$ cat config.mk
export PLATFORM = asap7
export DESIGN_NAME = amplitude_modulator_mc
export DESIGN_NICKNAME = d
export VERILOG_FILES = /design/src/rtl/amp_mod_pkg.sv /design/src/rtl/amplitude_modulator_mc_serial_mul.sv /design/src/rtl/amplitude_modulator_mc.sv
export SDC_FILE = /design/constraint.sdc
export NUM_CORES = 1
export LEC_CHECK = 0
export BUFFER_PORTS_ARGS = -buffer_cell BUFx4_ASAP7_75t_R
export CAP_MARGIN = 20
export CORE_MARGIN = 1.5
export CORE_UTILIZATION = 55
export CORNER = TC
export CTS_BUF_LIST = BUFx16f_ASAP7_75t_R
export DETAILED_ROUTE_END_ITERATION = 8
export GPL_ROUTABILITY_DRIVEN = 0
export HOLD_SLACK_MARGIN = 5.0
export PLACE_DENSITY = 0.8
export SLEW_MARGIN = 20
export SYNTH_ARGS = -nofsm -noshare
export SYNTH_HDL_FRONTEND = slang
export SYNTH_SLANG_ARGS = --single-unit
$ cat constraint.sdc
# times in ps, capacitances in fF
create_clock -name clk -period 400 [get_ports clk]
set_input_delay 0 -clock clk [delete_from_list [all_inputs] [get_ports clk]]
set_output_delay 0 -clock clk [all_outputs]
set_load 10 [all_outputs]
$ cat src/rtl/amp_mod_pkg.sv
// Shared definitions for the multi-channel amplitude modulator: state encoding,
// default sizing and the channel packing helper.
package amp_mod_pkg;

    localparam int DEF_WIDTH     = 8;
    localparam int DEF_CHANNELS  = 2;
    localparam int DEF_GAIN_STEP = 16;

    typedef enum logic [1:0] {
        IDLE     = 2'd0,
        MUL_ENV  = 2'd1,
        MUL_GAIN = 2'd2,
        DONE     = 2'd3
    } state_e;

    // LSB position of channel ch inside a packed CHANNELS*width vector.
    function automatic int ch_lsb(input int ch, input int width);
        return ch * width;
    endfunction

endpackage

$ cat src/rtl/amplitude_modulator_mc_serial_mul.sv
// Unsigned LSB-first shift-add multiplier. The start cycle performs the first
// partial-product step, so a full product appears after exactly WIDTH cycles.
module serial_mul #(
    parameter int WIDTH = 8
) (
    input  logic                 clk,
    input  logic                 rst_n,
    input  logic                 start,
    input  logic [WIDTH-1:0]     a,
    input  logic [WIDTH-1:0]     b,
    output logic                 done,
    output logic [2*WIDTH-1:0]   product
);
    localparam int CNT_W = $clog2(WIDTH);

    logic [2*WIDTH-1:0] acc_q, mcand_q;
    logic [2*WIDTH-1:0] acc_cur, mcand_cur, acc_d;
    logic [WIDTH-1:0]   mplier_q, mplier_cur;
    logic [CNT_W-1:0]   cnt_q, cnt_cur;
    logic               run_q;
    logic               active;

    always_comb begin
        acc_cur    = start ? '0 : acc_q;
        mcand_cur  = start ? {{WIDTH{1'b0}}, a} : mcand_q;
        mplier_cur = start ? b : mplier_q;
        cnt_cur    = start ? '0 : cnt_q;
        acc_d      = acc_cur + (mplier_cur[0] ? mcand_cur : '0);
        active     = start | run_q;
        done       = active && (cnt_cur == CNT_W'(WIDTH - 1));
    end

    // Product is the post-step accumulator so it is usable in the done cycle.
    assign product = acc_d;

    always_ff @(posedge clk or negedge rst_n) begin
        if (!rst_n) begin
            acc_q    <= '0;
            mcand_q  <= '0;
            mplier_q <= '0;
            cnt_q    <= '0;
            run_q    <= 1'b0;
        end else if (active) begin
            acc_q    <= acc_d;
            mcand_q  <= mcand_cur << 1;
            mplier_q <= mplier_cur >> 1;
            cnt_q    <= cnt_cur + 1'b1;
            run_q    <= !done;
        end
    end

endmodule

$ cat src/rtl/amplitude_modulator_mc.sv
// Multi-channel amplitude modulator: wave x envelope x ramped master gain,
// all channels time-shared through one serial multiplier.
module amplitude_modulator_mc
    import amp_mod_pkg::*;
#(
    parameter int WIDTH     = DEF_WIDTH,
    parameter int CHANNELS  = DEF_CHANNELS,
    parameter int GAIN_STEP = DEF_GAIN_STEP
) (
    input  logic                         clk,
    input  logic                         rst_n,
    input  logic                         sample_valid,
    input  logic [CHANNELS*WIDTH-1:0]    waveform_in,
    input  logic [CHANNELS*WIDTH-1:0]    envelope_in,
    input  logic [WIDTH-1:0]             master_gain,
    input  logic                         mute,
    input  logic                         overrun_clr,
    output logic [CHANNELS*WIDTH-1:0]    amp_out,
    output logic                         out_valid,
    output logic                         busy,
    output logic                         overrun,
    output logic [WIDTH-1:0]             gain_current
);
    localparam int VW   = CHANNELS * WIDTH;
    localparam int CH_W = (CHANNELS > 1) ? $clog2(CHANNELS) : 1;
    localparam logic [WIDTH-1:0] STEP_V = WIDTH'(GAIN_STEP);

    state_e             state_q, state_d;
    logic [CH_W-1:0]    ch_q, ch_d;
    logic               start_q, start_d;
    logic [VW-1:0]      wave_q, env_q;
    logic [WIDTH-1:0]   gain_q, stage1_q, gain_cur_q;
    logic               overrun_q;
    logic [WIDTH-1:0]   hold_q [CHANNELS];
    logic [WIDTH-1:0]   amp_q  [CHANNELS];

    logic [WIDTH-1:0]   mul_a, mul_b, prod_hi, gain_res, target, gain_ramp;
    logic [2*WIDTH-1:0] mul_prod;
    logic               mul_done, is_last, gain_step_done;

    assign mul_a   = (state_q == MUL_ENV) ? wave_q[ch_lsb(int'(ch_q), WIDTH) +: WIDTH] : stage1_q;
    assign mul_b   = (state_q == MUL_ENV) ? env_q[ch_lsb(int'(ch_q), WIDTH) +: WIDTH] : gain_q;
    assign prod_hi = mul_prod[2*WIDTH-1:WIDTH];
    // Full-scale gain is treated as exact unity rather than 255/256.
    assign gain_res = (gain_q == '1) ? stage1_q : prod_hi;
    assign is_last  = (ch_q == CH_W'(CHANNELS - 1));
    assign gain_step_done = (state_q == MUL_GAIN) && mul_done;

    serial_mul #(.WIDTH(WIDTH)) u_mul (
        .clk     (clk),
        .rst_n   (rst_n),
        .start   (start_q),
        .a       (mul_a),
        .b       (mul_b),
        .done    (mul_done),
        .product (mul_prod)
    );

    always_comb begin
        state_d = state_q;
        ch_d    = ch_q;
        start_d = 1'b0;
        case (state_q)
            IDLE: begin
                if (sample_valid) begin
                    state_d = MUL_ENV;
                    ch_d    = '0;
                    start_d = 1'b1;
                end
            end
            MUL_ENV: begin
                if (mul_done) begin
                    state_d = MUL_GAIN;
                    start_d = 1'b1;
                end
            end
            MUL_GAIN: begin
                if (mul_done) begin
                    if (is_last) begin
                        state_d = DONE;
                    end else begin
                        state_d = MUL_ENV;
                        ch_d    = CH_W'(ch_q + 1'b1);
                        start_d = 1'b1;
                    end
                end
            end
            DONE:    state_d = IDLE;
            default: state_d = IDLE;
        endcase
    end

    // Slew toward the target, landing exactly on it instead of overshooting.
    always_comb begin
        target    = mute ? '0 : master_gain;
        gain_ramp = gain_cur_q;
        if (gain_cur_q < target) begin
            gain_ramp = ((target - gain_cur_q) > STEP_V) ? gain_cur_q + STEP_V : target;
        end else if (gain_cur_q > target) begin
            gain_ramp = ((gain_cur_q - target) > STEP_V) ? gain_cur_q - STEP_V : target;
        end
    end

    always_ff @(posedge clk or negedge rst_n) begin
        if (!rst_n) begin
            state_q    <= IDLE;
            ch_q       <= '0;
            start_q    <= 1'b0;
            wave_q     <= '0;
            env_q      <= '0;
            gain_q     <= '0;
            stage1_q   <= '0;
            gain_cur_q <= '0;
            overrun_q  <= 1'b0;
        end else begin
            state_q <= state_d;
            ch_q    <= ch_d;
            start_q <= start_d;
            if (state_q == IDLE && sample_valid) begin
                wave_q <= waveform_in;
                env_q  <= envelope_in;
                gain_q <= gain_cur_q;
            end
            if (state_q == MUL_ENV && mul_done) begin
                stage1_q <= prod_hi;
            end
            if (state_q == DONE) begin
                gain_cur_q <= gain_ramp;
            end
            if (sample_valid && state_q != IDLE) begin
                overrun_q <= 1'b1;
            end else if (overrun_clr) begin
                overrun_q <= 1'b0;
            end
        end
    end

    generate
        for (genvar gi = 0; gi < CHANNELS; gi++) begin : g_ch
            always_ff @(posedge clk or negedge rst_n) begin
                if (!rst_n) begin
                    hold_q[gi] <= '0;
                    amp_q[gi]  <= '0;
                end else if (gain_step_done) begin
                    if (ch_q == CH_W'(gi)) begin
                        hold_q[gi] <= gain_res;
                    end
                    // The last channel bypasses its holding register into amp_q.
                    if (is_last) begin
                        amp_q[gi] <= (ch_q == CH_W'(gi)) ? gain_res : hold_q[gi];
                    end
                end
            end
            assign amp_out[gi*WIDTH +: WIDTH] = amp_q[gi];
        end
    endgenerate

    assign out_valid    = (state_q == DONE);
    assign busy         = (state_q != IDLE);
    assign overrun      = overrun_q;
    assign gain_current = gain_cur_q;

endmodule

$ cat asap7_excerpts/config.mk
# From asap7/config.mk (excerpt)
# The design's config.mk overrides what is set with ?=.
export DONT_USE_CELLS          = *x1p*_ASAP7* *xp*_ASAP7*
export DONT_USE_CELLS          += SDF* ICG*
export IO_PLACER_H             ?= M4
export IO_PLACER_V             ?= M5
export MIN_ROUTING_LAYER       ?= M2
export MIN_CLK_ROUTING_LAYER   ?= M4
export MAX_ROUTING_LAYER       ?= M7
$ cat asap7_excerpts/tech.lef
# From asap7/lef/asap7_tech_1x_201209.lef (excerpt)
LAYER M2
  TYPE ROUTING ;
  DIRECTION HORIZONTAL ;
  WIDTH 0.018 ;
  PITCH 0.045 0.036 ;
END M2
LAYER M3
  TYPE ROUTING ;
  DIRECTION VERTICAL ;
  PITCH 0.036 ;
  WIDTH 0.018 ;
END M3
LAYER M4
  TYPE ROUTING ;
  DIRECTION HORIZONTAL ;
  PITCH 0.048 ;
  WIDTH 0.024 ;
END M4
LAYER M5
  TYPE ROUTING ;
  DIRECTION VERTICAL ;
  PITCH 0.048 ;
  WIDTH 0.024 ;
END M5
LAYER M6
  TYPE ROUTING ;
  DIRECTION HORIZONTAL ;
  PITCH 0.064 ;
  WIDTH 0.032 ;
END M6
LAYER M7
  TYPE ROUTING ;
  DIRECTION VERTICAL ;
  PITCH 0.064 ;
  WIDTH 0.032 ;
  TYPE ROUTING ;
  DIRECTION VERTICAL ;
END M7
# From asap7/lef/asap7sc7p5t_28_R_1x_220121a.lef (excerpt)
SITE asap7sc7p5t
  CLASS CORE ;
  SIZE 0.054 BY 0.270 ;
END asap7sc7p5t
$ cat asap7_excerpts/setRC.tcl
# From asap7/setRC.tcl (excerpt)
# Resistance in kohm and capacitance in fF, per um of wire. Final timing uses extracted values instead.
set_layer_rc -layer M2 -resistance 4.62311E-02 -capacitance 1.84542E-01
set_layer_rc -layer M3 -resistance 3.63251E-02 -capacitance 1.53955E-01
set_layer_rc -layer M4 -resistance 2.03083E-02 -capacitance 1.89434E-01
set_layer_rc -layer M5 -resistance 1.93005E-02 -capacitance 1.71593E-01
set_layer_rc -layer M6 -resistance 1.18619E-02 -capacitance 1.76146E-01
set_layer_rc -layer M7 -resistance 1.25311E-02 -capacitance 1.47030E-01
set_wire_rc -signal -resistance 3.23151E-02 -capacitance 1.73323E-01
set_wire_rc -clock -resistance 5.13971E-02 -capacitance 1.44549E-01
$ cat asap7_excerpts/cells.lib
/* Excerpt of the cell library that the flow read, with its values unchanged. Cells: for some kinds
   of gate, the type with the most instances after synthesis of run 1. It also covers part of the
   worst setup path after layout of run 1. Delay tables are given for some arcs of that path, cut to
   the rows and columns near its slews and loads. Where several tables fit an arc's edges, the
   slowest sets its delay; tables that set no delay on this path are left out. Further tables are
   examples, with their first few index points only. Units and nominal conditions, the same in each
   file, are given once. Everything else is left out. */
/* asap7/lib/NLDM/asap7sc7p5t_AO_RVT_TT_nldm_211120.lib.gz */
library (asap7sc7p5t_AO_RVT_TT_nldm_211120) {
  delay_model : table_lookup;
  capacitive_load_unit (1,ff);
  leakage_power_unit : "1pW";
  time_unit : "1ps";
  voltage_unit : "1V";
  input_threshold_pct_fall : 50;
  input_threshold_pct_rise : 50;
  nom_temperature : 25;
  nom_voltage : 0.7;
  output_threshold_pct_fall : 50;
  output_threshold_pct_rise : 50;
  slew_lower_threshold_pct_fall : 10;
  slew_lower_threshold_pct_rise : 10;
  slew_upper_threshold_pct_fall : 90;
  slew_upper_threshold_pct_rise : 90;
  operating_conditions (PVT_0P7V_25C) {
    process : 1;
    temperature : 25;
    voltage : 0.7;
  }
  lu_table_template (delay_template_7x7_x1) {
    variable_1 : input_net_transition;
    variable_2 : total_output_net_capacitance;
  }
  cell (AO21x1_ASAP7_75t_R) {
    area : 0.08748;
    leakage_power () {
      value : 121.333;
    }
    pin (Y) {
      direction : output;
      function : "(A1 * A2) + (B)";
      max_capacitance : 46.08;
    }
    pin (A1) {
      direction : input;
      capacitance : 0.556025;
      rise_capacitance : 0.556025;
      fall_capacitance : 0.547479;
    }
    pin (A2) {
      direction : input;
      capacitance : 0.57002;
      rise_capacitance : 0.57002;
      fall_capacitance : 0.56961;
    }
    pin (B) {
      direction : input;
      capacitance : 0.570737;
      rise_capacitance : 0.56451;
      fall_capacitance : 0.570737;
    }
  }
  cell (AOI21x1_ASAP7_75t_R) {
    area : 0.11664;
    pin (Y) {
      direction : output;
      function : "(!A1 * !B) + (!A2 * !B)";
      max_capacitance : 23.04;
      timing () {
        related_pin : "A1";
        timing_sense : negative_unate;
        timing_type : combinational;
        cell_rise (delay_template_7x7_x1) {
          index_1 ("10, 20");
          index_2 ("2.88, 5.76, 11.52");
          values ( \
            "19.7324, 31.0021, 53.3398", \
            "22.2574, 33.635, 56.0495" \
          );
        }
      }
    }
    pin (A1) {
      direction : input;
      capacitance : 1.11252;
      rise_capacitance : 1.09883;
      fall_capacitance : 1.11252;
    }
    pin (A2) {
      direction : input;
      capacitance : 0.963289;
      rise_capacitance : 0.963289;
      fall_capacitance : 0.962465;
    }
    pin (B) {
      direction : input;
      capacitance : 1.13437;
      rise_capacitance : 1.13437;
      fall_capacitance : 1.1324;
    }
  }
}
/* asap7/lib/NLDM/asap7sc7p5t_INVBUF_RVT_TT_nldm_220122.lib.gz */
library (asap7sc7p5t_INVBUF_RVT_TT_nldm_211120) {
  cell (INVx1_ASAP7_75t_R) {
    area : 0.04374;
    leakage_power () {
      value : 51.1588;
    }
    pin (Y) {
      direction : output;
      function : "!A";
      max_capacitance : 46.08;
    }
    pin (A) {
      direction : input;
      capacitance : 0.619928;
      rise_capacitance : 0.619928;
      fall_capacitance : 0.619647;
    }
  }
}
/* asap7/lib/NLDM/asap7sc7p5t_OA_RVT_TT_nldm_211120.lib.gz */
library (asap7sc7p5t_OA_RVT_TT_nldm_211120) {
  lu_table_template (delay_template_7x7_x1) {
    variable_1 : input_net_transition;
    variable_2 : total_output_net_capacitance;
  }
  cell (OA211x2_ASAP7_75t_R) {
    area : 0.11664;
    pin (Y) {
      direction : output;
      function : "(A1 * B * C) + (A2 * B * C)";
      max_capacitance : 92.16;
      timing () {
        related_pin : "B";
        timing_sense : positive_unate;
        timing_type : combinational;
        when : "(A1 * !A2 * C)";
        cell_rise (delay_template_7x7_x1) {
          index_1 ("10, 20, 40");
          index_2 ("1.44, 2.88");
          values ( \
            "28.1596, 32.3016", \
            "30.5514, 34.6914", \
            "35.2752, 39.3389" \
          );
        }
      }
    }
    pin (A1) {
      direction : input;
      capacitance : 0.488092;
      rise_capacitance : 0.483123;
      fall_capacitance : 0.488092;
    }
    pin (A2) {
      direction : input;
      capacitance : 0.516908;
      rise_capacitance : 0.516651;
      fall_capacitance : 0.516908;
    }
    pin (B) {
      direction : input;
      capacitance : 0.393812;
      rise_capacitance : 0.393812;
      fall_capacitance : 0.387549;
    }
    pin (C) {
      direction : input;
      capacitance : 0.404454;
      rise_capacitance : 0.404454;
      fall_capacitance : 0.395856;
    }
  }
}
/* asap7/lib/NLDM/asap7sc7p5t_SEQ_RVT_TT_nldm_220123.lib */
library (asap7sc7p5t_SEQ_RVT_TT_nldm_220123) {
  power_lut_template (passive_power_template_7x1) {
    variable_1 : input_transition_time;
  }
  cell (DFFASRHQNx1_ASAP7_75t_R) {
    area : 0.37908;
    leakage_power () {
      value : 288.555;
    }
    pin (QN) {
      direction : output;
      function : "IQN";
      max_capacitance : 46.08;
    }
    pin (CLK) {
      direction : input;
      capacitance : 0.462899;
      rise_capacitance : 0.462899;
      fall_capacitance : 0.461096;
      internal_power () {
        when : "(!D * !RESETN * !SETN * !QN)";
        rise_power (passive_power_template_7x1) {
          index_1 ("5, 10");
          values ( \
            "0.267014, 0.264108" \
          );
        }
      }
    }
    pin (D) {
      direction : input;
      capacitance : 0.561679;
      rise_capacitance : 0.561679;
      fall_capacitance : 0.558755;
    }
    pin (RESETN) {
      direction : input;
      capacitance : 0.73979;
      rise_capacitance : 0.73979;
      fall_capacitance : 0.737324;
    }
    pin (SETN) {
      direction : input;
      capacitance : 1.07945;
      rise_capacitance : 1.07724;
      fall_capacitance : 1.07945;
    }
    ff (IQN,IQNN) {
      clear : "!SETN";
      clocked_on : "CLK";
      next_state : "!D";
      preset : "!RESETN";
    }
  }
}
/* asap7/lib/NLDM/asap7sc7p5t_SIMPLE_RVT_TT_nldm_211120.lib.gz */
library (asap7sc7p5t_SIMPLE_RVT_TT_nldm_211120) {
  lu_table_template (delay_template_7x7_x1) {
    variable_1 : input_net_transition;
    variable_2 : total_output_net_capacitance;
  }
  cell (AND2x4_ASAP7_75t_R) {
    area : 0.1458;
    pin (Y) {
      direction : output;
      function : "(A * B)";
      max_capacitance : 184.32;
      timing () {
        related_pin : "B";
        timing_sense : positive_unate;
        timing_type : combinational;
        cell_fall (delay_template_7x7_x1) {
          index_1 ("40, 80");
          index_2 ("2.88, 5.76");
          values ( \
            "29.9107, 33.0329", \
            "38.7101, 42.114" \
          );
        }
      }
    }
    pin (A) {
      direction : input;
      capacitance : 1.02282;
      rise_capacitance : 1.02282;
      fall_capacitance : 1.00014;
    }
    pin (B) {
      direction : input;
      capacitance : 0.986417;
      rise_capacitance : 0.98545;
      fall_capacitance : 0.986417;
    }
  }
  cell (FAx1_ASAP7_75t_R) {
    area : 0.20412;
    pin (CON) {
      direction : output;
      function : "(!A * !B) + (!A * !CI) + (!B * !CI)";
      max_capacitance : 46.08;
      timing () {
        related_pin : "CI";
        timing_sense : negative_unate;
        timing_type : combinational;
        when : "(A * !B)";
        cell_fall (delay_template_7x7_x1) {
          index_1 ("10, 20, 40");
          index_2 ("0.72, 1.44, 2.88");
          values ( \
            "15.781, 20.0678, 28.4641", \
            "18.8853, 23.1991, 31.6901", \
            "24.4416, 29.6789, 38.1638" \
          );
        }
      }
    }
    pin (SN) {
      direction : output;
      function : "(A * B * !CI) + (A * !B * CI) + (!A * B * CI) + (!A * !B * !CI)";
      max_capacitance : 46.08;
    }
    pin (A) {
      direction : input;
      capacitance : 1.82696;
      rise_capacitance : 1.82329;
      fall_capacitance : 1.82696;
    }
    pin (B) {
      direction : input;
      capacitance : 1.99671;
      rise_capacitance : 1.99586;
      fall_capacitance : 1.99671;
    }
    pin (CI) {
      direction : input;
      capacitance : 1.49446;
      rise_capacitance : 1.4923;
      fall_capacitance : 1.49446;
    }
  }
  cell (NAND2x1_ASAP7_75t_R) {
    area : 0.08748;
    leakage_power () {
      value : 91.2355;
    }
    pin (Y) {
      direction : output;
      function : "(!A) + (!B)";
      max_capacitance : 46.08;
    }
    pin (A) {
      direction : input;
      capacitance : 0.990183;
      rise_capacitance : 0.990183;
      fall_capacitance : 0.953971;
    }
    pin (B) {
      direction : input;
      capacitance : 0.990331;
      rise_capacitance : 0.988843;
      fall_capacitance : 0.990331;
    }
  }
  cell (NOR2x1_ASAP7_75t_R) {
    area : 0.08748;
    leakage_power () {
      value : 82.0628;
    }
    pin (Y) {
      direction : output;
      function : "(!A * !B)";
      max_capacitance : 46.08;
      timing () {
        related_pin : "B";
        timing_sense : negative_unate;
        timing_type : combinational;
        cell_rise (delay_template_7x7_x1) {
          index_1 ("5, 10, 20, 40");
          index_2 ("0.72, 1.44");
          values ( \
            "8.21993, 11.1629", \
            "9.71345, 12.7294", \
            "12.2779, 15.8252", \
            "15.6756, 20.4139" \
          );
        }
      }
    }
    pin (A) {
      direction : input;
      capacitance : 1.00136;
      rise_capacitance : 0.963743;
      fall_capacitance : 1.00136;
    }
    pin (B) {
      direction : input;
      capacitance : 1.01718;
      rise_capacitance : 1.01718;
      fall_capacitance : 1.01471;
    }
  }
  cell (XNOR2x2_ASAP7_75t_R) {
    area : 0.16038;
    pin (Y) {
      direction : output;
      function : "(A * B) + (!A * !B)";
      max_capacitance : 92.16;
      timing () {
        related_pin : "B";
        timing_sense : negative_unate;
        timing_type : combinational;
        when : "!A";
        cell_fall (delay_template_7x7_x1) {
          index_1 ("10, 20");
          index_2 ("1.44, 2.88");
          values ( \
            "35.6131, 39.2336", \
            "38.2382, 41.883" \
          );
        }
      }
    }
    pin (A) {
      direction : input;
      capacitance : 0.972655;
      rise_capacitance : 0.968393;
      fall_capacitance : 0.972655;
    }
    pin (B) {
      direction : input;
      capacitance : 0.940348;
      rise_capacitance : 0.940348;
      fall_capacitance : 0.83577;
    }
  }
}
* Yosys cells after proc, flatten, opt, wreduce, memory -nomap -nowiden
Index checks and enable logic that the tools add are counted.
** Cells by class
- Add/sub/neg operators :: 7
- Mux-type cells :: 31
- Equal/unequal tests :: 8
- Shift-type cells :: 2
- Magnitude comparators :: 4
- Bitwise gates (word level) :: 1
- Reductions and logical operators :: 15
** Operator list (number)
- 8-bit 2-to-1 mux :: 11
- 16-bit 2-to-1 mux :: 3
- 16-bit by 5-bit variable part select with 8-bit output :: 2
- 16-bit adder :: 1
- 8-bit by 5-bit greater-than comparator with 1-bit output (second input constant) :: 2
- 8-bit subtractor :: 2
- 1-bit 2-to-1 mux :: 9
- 8-bit by 5-bit adder with 8-bit output (second input constant) :: 1
- 8-bit equality test (second input constant) :: 1
- 8-bit greater-than comparator :: 1
- 8-bit < comparator :: 1
- 2-bit 2-to-1 mux :: 4
- 2-bit case mux with 4 select lines :: 1
- 2-bit nonzero test :: 4
- 8-bit by 5-bit subtractor with 8-bit output (second input constant) :: 1
- 2-bit != test (second input constant) :: 3
- 3-bit AND reduction :: 2
- 1-bit logical AND :: 5
- 2-bit equality test (second input constant) :: 2
- 2-bit AND reduction :: 2
- 3-bit by 1-bit adder with 3-bit output (second input constant) :: 1
- 3-bit equality test (second input constant) :: 1
- 3-bit 2-to-1 mux :: 1
- 1-bit case mux with 3 select lines :: 1
- 6 further kinds :: 6
** Storage, ports and cells
- Output and inout bits :: 27
- Input port bits :: 45
- Logic and storage cells :: 86
- Register bits after elaboration :: 135

* Depth between registers and ports, before layout
Gate-level depths: netlist of run 1.
- Depth after elaboration :: 7
- Depth in mapped cells :: 14
- Depth with buffers taken out :: 12

* Hierarchy
Synthesis of run 1 repeated with hierarchy kept, for this count alone.
** Unflattened totals
- Cell total of the unflattened synthesis :: 1018
- Area, all modules :: 135.550 um2
** Modules (own cells, without submodules)
- amplitude_modulator_mc :: cells an instance 608, times used 1, sequential area each 32.222 um2, area each 82.625 um2
- serial_mul :: cells an instance 410, times used 1, sequential area each 15.921 um2, area each 52.925 um2

* Least setup slack after synthesis of run 1
No wires, ideal clock.
- Path kind :: register -> register
- From :: register ch_q
- To :: register amp_q, in the netlist amp_out[13]
- Period minus slack after synthesis :: 439.6 ps
- Path buffers :: 1
- Cell stages (with the launch flop) :: 14
- Library setup time :: 18.8 ps
- Path slack :: -39.6 ps
- Arrival time :: 420.7 ps
- Data required time :: 381.2 ps
- Path through :: DFFASRHQNx1 -> BUFx6f -> AND2x2 -> AO21x1 -> OA211x2 -> NOR2x1 -> OA211x2 -> FAx1 -> MAJx2 -> AOI21x1 -> AO211x2 -> AO221x1 -> XOR2x1 -> OA21x2
** On the way
- Word-level cells in the longest chain between the ends :: 7
- Elaborated cells between the ends (all ways) :: 11
- Those cells by class :: add/sub (1); shift (2); mux (7); reduce/logical (1)
** RTL lines
- start, declared :: line amplitude_modulator_mc.sv:29 : logic [CH_W-1:0] ch_q, ch_d;
- start signal, assigned :: line amplitude_modulator_mc.sv:117 : ch_q <= ch_d;
- 16-bit by 5-bit variable part select with 8-bit output (on tied branches) :: line amplitude_modulator_mc.sv:41, amplitude_modulator_mc.sv:42
- 8-bit 2-to-1 mux (on tied branches) :: line amplitude_modulator_mc.sv:41, amplitude_modulator_mc.sv:42
- 16-bit 2-to-1 mux / 8-bit 2-to-1 mux (equally long branches) :: line amplitude_modulator_mc_serial_mul.sv:25, amplitude_modulator_mc_serial_mul.sv:26
- 16-bit 2-to-1 mux :: line amplitude_modulator_mc_serial_mul.sv:28 : acc_d = acc_cur + (mplier_cur[0] ? mcand_cur : '0);
- 16-bit adder :: line amplitude_modulator_mc_serial_mul.sv:28
- 8-bit 2-to-1 mux :: line amplitude_modulator_mc.sv:45 : assign gain_res = (gain_q == '1) ? stage1_q : prod_hi;
- 8-bit 2-to-1 mux
- end signal, assigned by index :: line amplitude_modulator_mc.sv:150 : amp_q[gi] <= (ch_q == CH_W'(gi)) ? gain_res : hold_q[gi];
- end, declared :: line amplitude_modulator_mc.sv:35 : logic [WIDTH-1:0] amp_q [CHANNELS];
Several ways; a longest one is shown, not always the timed one.
A chain may end at the register's enable or synchronous reset.

* Final worst setup path of run 1
- From :: register ch_q
- To :: register u_mul.acc_q[7]
** On the way
- Word-level cells in the longest chain between the ends :: 5
- Elaborated cells between the ends (all ways) :: 8
- Those cells by class :: add/sub (1); shift (2); mux (5)
** RTL lines
- 16-bit by 5-bit variable part select with 8-bit output (on tied branches) :: line amplitude_modulator_mc.sv:41, amplitude_modulator_mc.sv:42
- 8-bit 2-to-1 mux (on tied branches) :: line amplitude_modulator_mc.sv:41, amplitude_modulator_mc.sv:42
- 16-bit 2-to-1 mux / 8-bit 2-to-1 mux (equally long branches) :: line amplitude_modulator_mc_serial_mul.sv:25, amplitude_modulator_mc_serial_mul.sv:26
- 16-bit 2-to-1 mux * :: line amplitude_modulator_mc_serial_mul.sv:28
- 16-bit adder * :: line amplitude_modulator_mc_serial_mul.sv:28
- end signal, assigned :: line amplitude_modulator_mc_serial_mul.sv:38 : acc_q <= '0;
- end signal, assigned :: line amplitude_modulator_mc_serial_mul.sv:44 : acc_q <= acc_d;
- end, declared :: line amplitude_modulator_mc_serial_mul.sv:16 : logic [2*WIDTH-1:0] acc_q, mcand_q;
Mark *: on every way between the ends. The rest lies on a longest branch, timed or not.

* The excerpt's cells in the synthesized netlist of run 1
** Cells by type
- DFFASRHQNx1 :: number 126, area of all instances 47.764 um2
- AO21x1 :: number 115, area of all instances 10.060 um2
- INVx1 :: number 71, area of all instances 3.106 um2
- NOR2x1 :: number 65, area of all instances 5.686 um2
- NAND2x1 :: number 58, area of all instances 5.074 um2
- OA211x2 :: number 36, area of all instances 4.199 um2
- AOI21x1 :: number 25, area of all instances 2.916 um2
- XNOR2x2 :: number 24, area of all instances 3.849 um2
- AND2x4 :: number 2, area of all instances 0.292 um2
- FAx1 :: number 1, area of all instances 0.204 um2
- other types (39) :: number 387, area of all instances 40.270 um2
- total :: number 910, area of all instances 123.420 um2

* Slew, load and delay along the final worst setup path of run 1
Loads are pin plus wire capacitance. Wire resistance can move a delay away from a plain table lookup.
** Launch
- Path kind :: register -> register
- Launch clock arrival :: 59.8 ps
** Arc by arc
- DFFASRHQNx1 :: timing arc CLK to QN, edge in and out rise to fall, wire delay to the input 0.0 ps, input slew 12.0 ps, fanout 4, output load 5.15 fF, arc delay 79.3 ps, arrival at the output 139.2 ps
- AND2x4 :: timing arc B to Y, edge in and out fall to fall, wire delay to the input 1.5 ps, input slew 56.2 ps, fanout 1, output load 0.65 fF, arc delay 31.0 ps, arrival at the output 171.6 ps
- AO21x1 :: timing arc B to Y, edge in and out fall to fall, wire delay to the input 0.0 ps, input slew 7.9 ps, fanout 1, output load 0.79 fF, arc delay 21.8 ps, arrival at the output 193.5 ps
- OA211x2 :: timing arc A2 to Y, edge in and out fall to fall, wire delay to the input 0.1 ps, input slew 10.9 ps, fanout 2, output load 1.85 fF, arc delay 34.2 ps, arrival at the output 227.8 ps
- NOR2x1 :: timing arc B to Y, edge in and out fall to rise, wire delay to the input 0.2 ps, input slew 16.9 ps, fanout 2, output load 1.34 fF, arc delay 14.4 ps, arrival at the output 242.3 ps
- OA211x2 :: timing arc B to Y, edge in and out rise to rise, wire delay to the input 0.1 ps, input slew 17.8 ps, fanout 1, output load 1.53 fF, arc delay 30.3 ps, arrival at the output 272.6 ps
- FAx1 :: timing arc CI to CON, edge in and out rise to fall, wire delay to the input 0.1 ps, input slew 15.1 ps, fanout 2, output load 1.45 fF, arc delay 21.7 ps, arrival at the output 294.4 ps
- MAJx2 :: timing arc A to Y, edge in and out fall to fall, wire delay to the input 0.1 ps, input slew 31.4 ps, fanout 1, output load 1.35 fF, arc delay 33.7 ps, arrival at the output 328.3 ps
- AOI21x1 :: timing arc A1 to Y, edge in and out fall to rise, wire delay to the input 0.1 ps, input slew 12.2 ps, fanout 4, output load 3.07 fF, arc delay 20.9 ps, arrival at the output 349.2 ps
- BUFx3 :: timing arc A to Y, edge in and out rise to rise, wire delay to the input 0.2 ps, input slew 34.4 ps, fanout 2, output load 1.28 fF, arc delay 23.9 ps, arrival at the output 373.4 ps
- AO21x1 :: timing arc A1 to Y, edge in and out rise to rise, wire delay to the input 0.1 ps, input slew 9.1 ps, fanout 1, output load 1.09 fF, arc delay 19.4 ps, arrival at the output 392.8 ps
- XNOR2x2 :: timing arc B to Y, edge in and out rise to fall, wire delay to the input 0.1 ps, input slew 14.4 ps, fanout 3, output load 2.19 fF, arc delay 38.6 ps, arrival at the output 431.5 ps
- AO21x1 :: timing arc A2 to Y, edge in and out fall to fall, wire delay to the input 0.1 ps, input slew 14.7 ps, fanout 1, output load 0.55 fF, arc delay 21.0 ps, arrival at the output 452.6 ps
- OA211x2 :: timing arc B to Y, edge in and out fall to fall, wire delay to the input 0.0 ps, input slew 10.4 ps, fanout 1, output load 0.73 fF, arc delay 35.0 ps, arrival at the output 487.6 ps
** At the end point
- Arrival time :: 487.7 ps
- Data required time :: 448.7 ps
- Path slack :: -38.9 ps

==> impl_results.md, run 1 <==
* Final core occ at a little under three quarters
* Startpoint Class: register
* Wire per inst at around 2.1 µm
* Failing checks: setup timing
* Max_slew headroom at between 40% and 50%
* Leak pwr at 128.6 nW
* GRT Resource Usage Total at about 11%
* Worst slew pin tran at 168.8 ps
* Mapped Cells at slightly above 900
* Max-cap violations at 0
* Ys Warns at 1
* Count leader, synth: DFFASRHQNx1
* Post-DP Area at 142.6 µm²
* Setup Skew at between 7 and 8 ps
* Hold path cells at 5
* # DRC at 0
* P per Cell Area at a little under 20000 mW/mm²
* Status: finished with violations
* Sequential fraction of the synthesis area at 38.70%
* TritonCTS Buffers at 17
* Die Width at ~18 µm
* ANT nets after route at 0
* Number of slew-limit violations in the final report at 0
* Post-Synthesis Mean Instance Area at roughly 0.14 µm²
* Via density at about 7.1
* Share of layout cells above drive strength 1 at approximately 43%
* Area delta synth->final at 29.27%
* Ranking of synthesized cells by area: DFFASRHQNx1 (39%), AO21x1 (8.2%), NOR2x1 (4.6%)
* Worst min path class: in -> reg
* Worst-Skew Late Latency at ~61 ps
* Total power at ~3.2 mW
* Most used flip-flop cell after synthesis: DFFASRHQNx1
* Final #Nets at roughly 1300
* Arrival time at the worst endpoint at 488 ps
* H-tree levels at 4
* Worst-path maximum fanout at 4
* Buffers on Ports at 71
* Die ar. at ~320 µm²
* Final instance area at 159.5 µm²
* Mapped cell area at approximately 120 µm²
* Number of I/O pins at between 70 and 80
* Kind of end point of the critical path: register
* Initial Util at around 56%
* RSZ-0062 raised after global routing: yes
* Period utilisation layout at 109.7%
* Register bit count reported by yosys at about 130
* Layout fillers at approximately 1000
* R2R cell count at 13
* Top cell type's share of synthesized area at between 30% and 40%
* Crit path time final at approximately 440 ps
* Pin count of the biggest net entering global routing at 85
* Vias in the first global route at 9039
* Synth unique cells at 49
* Vias at 9915
* First-pass GRT wire length at roughly 4.6 mm
* CTS tree: done
* Synth area leader: DFFASRHQNx1
* FP Rows at 55
* HPWL Detailed at ~1.9 mm
* Placeable Area at 222.1 µm²
* VDD IR-drop max at approximately 8.6 mV
* R2R Setup Slk at -39 ps
* Data required, critical path at between 400 and 500 ps
* Clock slew at reported path FFs at about 12 ps
* Worst slack at placement at -22.46 ps
* Max clock buf depth at 2
* Fmax at 2.278 GHz
* Detailed Route WL at a little under 3 mm
* Synth cell count leaders: DFFASRHQNx1 (126), AO21x1 (115), INVx1 (71)
* Clock Sink Count at 126
* Drt initial violations at 163
* WS Path Type: reg -> reg
* CTS root buf: BUFx16f
* Final setup fails at 36
* PnR worst setup slack at -38.94 ps
* Detailed Routing Iterations Pass 1 at 4
* N_diodes at 0
* Asr flop ratio synth at 100.0%
* Final hold violations at 0
* Vert. Die Dim at roughly 18 µm
* Grt ovf at 0
==> sequential cells by signal, indices dropped and copies added, names as in the netlist <==
| register | count |
|---|---|
| u_mul.acc_q | 15 |
| stage1_q | 8 |
| ch_q | 1 |
| overrun | 1 |
| wave_q | 16 |
| env_q | 16 |
| hold_q | 8 |
| state_q | 2 |
| start_q | 1 |
| amp_out | 16 |
| gain_q | 8 |
| gain_current | 8 |
| u_mul.cnt_q | 3 |
| u_mul.mplier_q | 7 |
| u_mul.run_q | 1 |
| u_mul.mcand_q | 15 |
==> cell usage in the layout, fill, tap and decap left out, types with 5 or more instances in the layout <==
cell type    synthesis  final
BUFx6f               7      8
BUFx3                7     96
OAI21x1             24     24
AOI21x1             25     25
OA21x2              50     50
NAND2x1             58     57
AND2x2              56     55
AO22x1               8      8
INVx1               71     69
AO21x2               4      6
XNOR2x2             24     24
AO21x1             115    113
OA211x2             36     36
BUFx2               41    108
AND3x1              45     45
XOR2x2               8      8
BUFx4                0     71
AO221x1              6      5
INVx2                4      6
MAJx2               11     11
AND4x1              10     10
OR2x2               21     21
DFFASRHQNx1        126    126
NOR2x1              65     65
OR4x1                9      9
BUFx16f              0     18
OR3x1               33     33
INVx3                0      6
TIEHIx1              1    126
==> layout make-up <==
class / instances / area [µm²] / area share, %
flip-flops and latches: 126 / 47.76 / 29.94
clock inverters: 13 / 1.341 / 0.8407
clock buffers: 17 / 5.453 / 3.418
repair buffers: 286 / 25.56 / 16.02
tie cells: 126 / 5.511 / 3.454
multi-input cells: 648 / 67.14 / 42.08
inverters: 77 / 3.572 / 2.239
well taps: 110 / 3.208 / 2.010
==> timing repair <==
action	CTS	global route
pin swaps	25	21
endpoints found under the setup margin	36	42
endpoints found under the hold margin	127	9
resized for setup	1	4
setup buffers	9	6
hold buffers	105	3
==> report_power, final <==
part,internal (mW),total [mW],switching [mW]
Combinational,1.02,1.93,0.907
Sequential,0.572,0.728,0.156
Clock,0.305,0.499,0.193
Total,1.90,3.15,1.26
==> worst max-delay path: stages, from the launching register on <==
cell and delay, ps:
DFFASRHQNx1 79, AND2x4 31, AO21x1 22, OA211x2 34, NOR2x1 14, OA211x2 30
FAx1 22, MAJx2 34, AOI21x1 21, BUFx3 24, AO21x1 19, XNOR2x2 39
AO21x1 21, OA211x2 35
==> layer usage <==
metal  wire length, µm  track usage (%)
M2                 907            22.71
M3                1605            24.49
M4                 275            1.988
M5                 102            3.142
M6                   0                0
M7                   0                0
==> cells by family after synthesis <==
kind of cell | count (synthesis) | share of synthesized area, %
DFF | 126 | 38.70
buffers and inverters | 135 | 6.994
adders and majority gates | 12 | 1.335
other | 1 | 0.03544
and+or+nand+nor | 310 | 22.76
AOI/OAI and AO/OA | 291 | 25.59
xor gates and xnor gates | 35 | 4.584
==> path summary, 6_finish.rpt <==
| path | start | to |
|---|---|---|
| max | ch_q$_DFFE_PN0P_ | u_mul.acc_q[7]$_DFFE_PN0P_ |
| min | master_gain[0] | gain_current[0]$_DFFE_PN0P_ |
| max reg2reg | ch_q$_DFFE_PN0P_ | u_mul.acc_q[7]$_DFFE_PN0P_ |
| min reg2reg | amp_out[15]$_DFFE_PN0P_ | amp_out[15]$_DFFE_PN0P_ |
| max in group asynchronous | rst_n | u_mul.cnt_q[2]$_DFFE_PN0P_ |
| min in group asynchronous | rst_n | wave_q[6]$_DFFE_PN0P_ |
==> through the flow <==
stage               hold slack (ps)  setup TNS (ps)  cells
detailed placement            32.49          -304.3   1248
global route                  7.558           -1084   1403
floorplan                    -21.16          -324.8   1035
global placement              32.14          -207.9   1248
finish                        8.593          -877.1   1403
CTS                           6.215          -351.9   1392
Power figures use the tool's default switching activity.
==> inputs of run 2 (changes only) <==
Settings changed: RECOVER_POWER set to 25.
==> run 2 against run 1 <==
Net effect:
- the run still ends with setup timing unresolved
- setup slack got worse by 0.16 ps
- wire length barely moved
- critical endpoint unchanged
- largest power group unchanged
- sequential cell count is the same
- clock-buffer cell count is the same
- global-route usage unchanged
- die area unchanged
- power about the same
==> impl_results.md, run 2 (synthesis gave the netlist of run 1 again) <==
* Clock Sink Count at 126 (unchanged)
* Die Width at 17.98 µm (unchanged)
* Die ar. at 323.2 µm² (unchanged)
* CTS root buf: BUFx16f
* ANT nets after route at 0 (unchanged)
* Final instance area at 159.1 µm² (-0.27%)
* Vert. Die Dim at 17.98 µm (unchanged)
* Worst slew pin tran at 203.8 ps (+34.97 ps)
* Initial Util at 55.56% (unchanged)
* M3 routed WL at 1.600 mm (-0.31%)
* Final hold violations at 0 (unchanged)
* Data required, critical path at 449 ps (about the same)
* TritonCTS Buffers at 17 (unchanged)
* Vias at 9901 (-0.14%)
* Drt initial violations at 163 (unchanged)
* FP Rows at 55 (unchanged)
* N_diodes at 0 (unchanged)
* P per Cell Area at 19810 mW/mm² (+0.20%)
* # DRC at 0 (unchanged)
* VDD IR-drop max at 8.618 mV (about the same)
* Period utilisation layout at 109.8% (about the same)
* R2R Setup Slk at -39 ps (about the same)
* Worst-path maximum fanout at 4 (unchanged)
* Detailed Routing Iterations Pass 1 at 4 (unchanged)
* Fmax at 2.277 GHz (about the same)
* Arrival time at the worst endpoint at 488 ps (about the same)
* Max_slew headroom at 36.31% (-11 points)
* GRT Resource Usage Total at 10.82% (unchanged)
* Worst slack at placement at -22.46 ps (unchanged)
* Share of layout cells above drive strength 1 at 42.85% (unchanged)
* M2 WL at 919 µm (+1.3%)
* Post-DP Area at 142.6 µm² (unchanged)
* Detailed Route WL at 2.890 mm (about the same)
* Crit path time final at 439.1 ps (+0.1562 ps)
* Number of I/O pins at 72 (unchanged)
* Via density at 7.057 (-0.14%)
* Placeable Area at 222.1 µm² (unchanged)
* Worst min path class: in -> reg
* PnR worst setup slack at -39.10 ps (-0.1562 ps)
* Clock slew at reported path FFs at 12 ps (about the same)
* WL M4 at 267 µm (-2.9%)
* Grt ovf at 0 (unchanged)
* Final #Nets at 1328 (unchanged)
* Max clock buf depth at 2 (unchanged)
* Max-cap violations at 0 (unchanged)
* Worst-Skew Late Latency at 61 ps (about the same)
* Vias in the first global route at 9039 (unchanged)
* First-pass GRT wire length at 4.556 mm (unchanged)
* Leak pwr at 127.9 nW (-0.60%)
* Commonest cells after routing, fill and taps aside: DFFASRHQNx1 (126), TIEHIx1 (126), AO21x1 (113), BUFx2 (112), BUFx3 (94)
* Setup_tns at -885.2 ps (-8.126 ps)
* Failing checks: setup timing
* Pin count of the biggest net entering global routing at 85 (unchanged)
* H-tree levels at 4 (unchanged)
* Setup Skew at 7.645 ps (+0.02231 ps)
* Startpoint Class: register
* WS Path Type: reg -> reg
* Final setup fails at 36 (unchanged)
* Wire per inst at 2.060 µm (about the same)
* HPWL Detailed at 1.910 mm (unchanged)
* RSZ-0062 raised after global routing: yes
* Number of slew-limit violations in the final report at 0 (unchanged)
* Area delta synth->final at 28.93%
* Status: finished with violations
* Buffers on Ports at 71 (unchanged)
* CTS tree: done
* Kind of end point of the critical path: register
## run 2: cell types whose count changed in the layout (fill, tap and decap cells not counted)
cell    previous run  this run
BUFx4             71        70
BUFx24             1         0
BUFx2            108       112
BUFx3             96        94
## run 2: worst paths after layout
check                                   startpoint                           to  cells after the start
max                               ch_q$_DFFE_PN0P_   u_mul.acc_q[7]$_DFFE_PN0P_                     13
min                                 master_gain[0]  gain_current[0]$_DFFE_PN0P_                      5
max reg2reg                       ch_q$_DFFE_PN0P_   u_mul.acc_q[7]$_DFFE_PN0P_                     13
min reg2reg                amp_out[15]$_DFFE_PN0P_      amp_out[15]$_DFFE_PN0P_                      1
max in group asynchronous                    rst_n  gain_current[3]$_DFFE_PN0P_                      8
min in group asynchronous                    rst_n        wave_q[6]$_DFFE_PN0P_                      6
## run 2: critical path, stage by stage (launching register included)
cell and delay (ps):
DFFASRHQNx1 79, AND2x4 31, AO21x1 22, OA211x2 34, NOR2x1 14, OA211x2 30
FAx1 22, MAJx2 34, AOI21x1 21, BUFx3 24, AO21x1 19, XNOR2x2 39
AO21x1 21, OA211x2 35
## run 2: through the flow
step	cells	utilization [%]	hold slack (ps)	total power, mW
2_1_floorplan	1035	-	-21.16	2.149
3_3_place_gp	1248	64.21	32.14	2.502
3_5_place_dp	1248	64.21	32.49	2.520
4_1_cts	1392	71.10	6.215	3.100
5_1_grt	1403	71.64	7.558	3.245
6_report	1403	71.64	8.606	3.153
## run 2: where the power goes
part | switching, mW | internal [mW]
clock | 0.193 | 0.305
sequential | 0.156 | 0.572
combinational | 0.906 | 1.02
total | 1.26 | 1.90
## run 2: routing by layer
metal / vias up / global-route usage, % / share of wire, %
M7: - / 0 / 0
M6: 0 / 0 / 0
M5: 0 / 3.142 / 3.5
M4: 103 / 1.988 / 9.2
M3: 700 / 24.49 / 55
M2: 5364 / 22.71 / 32
M1: 3734 / - / -
## run 2: repair_timing
item                       4_1_cts  5_1_grt
resized for setup                1        4
setup endpoints to repair       36       42
setup buffers                    9        6
pin swaps                       25       21
hold endpoints to repair       127        9
hold buffers                   105        3
## run 2: area by class of cell
type / instances / area [µm²]
multi-input combinational: 648 / 67.14
timing repair buffer: 286 / 25.14
inverter: 77 / 3.572
clock buffer: 17 / 5.453
tap: 110 / 3.208
clock inverter: 13 / 1.341
sequential: 126 / 47.76
fill: 1001 / 63.00
tie: 126 / 5.511
==> inputs of run 3 (changes only) <==
--- a/config.mk
+++ b/config.mk
@@ -8,5 +8,4 @@
 export BUFFER_PORTS_ARGS = -buffer_cell BUFx4_ASAP7_75t_R
 export CAP_MARGIN = 20
-export CORE_MARGIN = 1.5
 export CORE_UTILIZATION = 55
 export CORNER = TC
==> constraint.sdc (replaced) <==
# times in ps, capacitances in fF
create_clock -name clk -period 400 [get_ports clk]
set_input_delay 40 -clock clk [delete_from_list [all_inputs] [get_ports clk]]
set_output_delay 40 -clock clk [all_outputs]
set_load 10 [all_outputs]
==> run 3 against run 2 <==
Net effect:
- the run still ends with setup timing unresolved
- utilization shrank 1.9 points
- clock power increased by 7.4%
- global-route usage rose by 0.38 points
- hold slack hardly changed
- critical path type unchanged
- critical endpoint unchanged
- largest power group unchanged
==> impl_results.md, run 3 (synthesis gave the netlist of run 1 again) <==
* VDD IR-drop max at 8.797 mV (+2.1%)
* Kind of end point of the critical path: register
* Max clock buf depth at 2 (unchanged)
* R2R cell count at 12 (-1)
* Critical path's largest stage delay at 76 ps (-4 ps)
* Clock slew at reported path FFs at 13 ps (about the same)
* HPWL Detailed at 1.883 mm (-1.4%)
* First-pass GRT wire length at 4.178 mm (-8.3%)
* Crit path time final at 431.7 ps (-7.425 ps)
* Detailed Route WL at 2.549 mm (-12%)
* Placed cell count at 1248 (unchanged)
* Hold path cells at 2 (-3)
* Period utilisation layout at 107.9% (-1.9 points)
* M3 routed WL at 1.430 mm (-11%)
* Cell Count, Final, Fillers Out at 1314 (-6.3%)
* Detailed Routing Iterations Pass 1 at 6 (+2)
* Worst-Skew Late Latency at 61 ps (about the same)
* ANT nets after route at 0 (unchanged)
* Leak pwr at 122.8 nW (-3.9%)
* TritonCTS Buffers at 17 (unchanged)
* Area delta synth->final at 25.09%
* Startpoint Class: register
* Worst-path maximum fanout at 6 (+2)
* Flop pwr share at 23.5% (+0.4 points)
* R2r startpoint: ch_q$_DFFE_PN0P_
* RR Endpoint: u_mul.acc_q[7]$_DFFE_PN0P_
* Vert. Die Dim at 16.98 µm (-5.6%)
* Final hold violations at 0 (unchanged)
* Number of I/O pins at 72 (unchanged)
* M2 WL at 861 µm (-6.3%)
* Wire per inst at 1.940 µm (-5.8%)
* Max_slew headroom at 22.16% (-14 points)
* Number of slew-limit violations in the final report at 0 (unchanged)
* Sw Share at 40.19% (+0.37 points)
* Status: finished with violations
* FP Rows at 55 (unchanged)
* H-tree levels at 4 (unchanged)
* Vias in the first global route at 8754 (-3.2%)
* Initial Util at 55.76% (+0.20 points)
* Via density at 7.084 (+0.38%)
* Internal cell power at 1.852 mW (-2.4%)
* Pin count of the biggest net entering global routing at 57 (-33%)
* Share of layout cells above drive strength 1 at 38.95% (-3.9 points)
* RSZ-0062 raised after global routing: yes
* Data required, critical path at 450 ps (about the same)
* Vias at 9308 (-6.0%)
* Hold wc startpoint: waveform_in[14]
* Final setup fails at 36 (unchanged)
* # DRC at 0 (unchanged)
* Worst slew pin tran at 249.1 ps (+45.30 ps)
* WL M4 at 198 µm (-26%)
* Placeable Area at 221.3 µm² (-0.36%)
* Failing checks: setup timing
* Die ar. at 288.3 µm² (-11%)
* PnR worst setup slack at -31.67 ps (+7.425 ps)
* Hold Path Sink: wave_q[14]$_DFFE_PN0P_
* Total power at 3.097 mW (-1.8%)
* Setup Skew at 7.084 ps (-0.5604 ps)
* Buffers on Ports at 71 (unchanged)
* GRT Resource Usage Total at 11.21% (+0.38 points)
* Commonest cells after routing, fill and taps aside: DFFASRHQNx1 (126), TIEHIx1 (126), AO21x1 (115), BUFx3 (90), BUFx4 (70)
* CTS root buf: BUFx16f
* Top sig layer: M5
* Clock Sink Count at 126 (unchanged)
* Drt initial violations at 255 (+56%)
* N_diodes at 0 (unchanged)
* P per Cell Area at 20060 mW/mm² (+1.2%)
* Final #Nets at 1237 (-6.9%)
* Worst min path class: in -> reg
* Layout fillers at 1067 (+6.6%)
* Clock power frac at 17.3% (+1.5 points)
* Arrival time at the worst endpoint at 482 ps (-6 ps)
* Comb power frac at 59.2% (-1.9 points)
* Most used cell, CP: AO21x1
* CTS tree: done
* CP cell instances: BUFx3, AND2x4, AO21x1, OA211x2, OR4x1, MAJx2, AOI21x1, BUFx3, AO21x1, XNOR2x2, AO21x1, OA211x2
* WS Path Type: reg -> reg
* Slowest cell on crit path: DFFASRHQNx1
* R2R Setup Slk at -32 ps (+7 ps)
* Die Width at 16.98 µm (-5.6%)
* Fmax at 2.317 GHz (+1.7%)
* Grt ovf at 0 (unchanged)
* Max-cap violations at 0 (unchanged)
* Net switching power at 1.245 mW (-0.87%)
==> run 3: changes by cell type in the layout (fill, tap and decap cells not counted), sizes merged <==
cell / change
BUF: -91
CKINVDC: +6
INV: -4
==> run 3: worst max path at each step <==
| stage | startpoint | end | slack [ps] |
|---|---|---|---|
| floorplan | ch_q$_DFFE_PN0P_ | amp_out[13]$_DFFE_PN0P_ | -37 |
| global placement | ch_q$_DFFE_PN0P_ | u_mul.acc_q[7]$_DFFE_PN0P_ | -22 |
| detailed placement | ch_q$_DFFE_PN0P_ | u_mul.acc_q[7]$_DFFE_PN0P_ | -26 |
| CTS | ch_q$_DFFE_PN0P_ | amp_out[13]$_DFFE_PN0P_ | -35 |
| global route | ch_q$_DFFE_PN0P_ | amp_out[13]$_DFFE_PN0P_ | -41 |
| finish | ch_q$_DFFE_PN0P_ | u_mul.acc_q[7]$_DFFE_PN0P_ | -32 |
==> run 3: timing repair <==
item                       in CTS  in global routing
hold buffers                   22                  0
pin swaps                      27                 20
setup endpoints to repair      40                 50
setup buffers                  11                  2
hold endpoints to repair       62                  0
gates resized for setup         3                  8
==> run 3: per-layer routing <==
layer	vias up	GRT usage [%]
M3	510	24.99
M2	5185	23.84
M5	0	2.678
M6	0	0
M4	60	2.777
M1	3553	-
M7	-	0
==> run 3: power by group through the flow <==
stage	sequential, mW	combinational, mW	clock, mW
after floorplan	0.698	1.45	0
after global placement	0.732	1.75	0
after detailed placement	0.734	1.77	0
after CTS	0.727	1.82	0.537
after global routing	0.739	1.91	0.551
final	0.727	1.83	0.535
==> run 3: final cells by class <==
class	instances	area (µm²)	share of cell area [%]
Multi-Input combinational cell	648	67.35	43.62
Sequential cell	126	47.76	30.94
Timing Repair Buffer	195	18.34	11.88
Tie cell	126	5.511	3.570
Clock buffer	17	5.453	3.532
Inverter	77	3.587	2.323
Tap cell	110	3.208	2.078
Clock inverter	15	3.178	2.059
==> run 3: critical path: cells and delay by family, from the launching register on <==
kind | cells | cell delay, ps
xor gates and xnor gates | 1 | 39
AOI/OAI and AO/OA | 6 | 149
DFF | 1 | 76
adders and majority gates | 1 | 32
and+or+nand+nor | 2 | 66
buffers and inverters | 2 | 59
==> run 3: per-stage QoR <==
step | area [µm²] | setup slack [ps] | util (%) | hold slack (ps) | TNS [ps]
CTS | 154.1 | -35.25 | 69.62 | 7.234 | -616.7
detailed placement | 142.8 | -26.34 | 64.52 | 58.37 | -438.0
global route | 154.4 | -40.84 | 69.76 | 5.440 | -886.1
global placement | 142.8 | -21.98 | 64.52 | 55.66 | -307.9
floorplan | 129.0 | -36.81 | - | 18.84 | -324.8
finish | 154.4 | -31.67 | 69.76 | 8.597 | -538.4
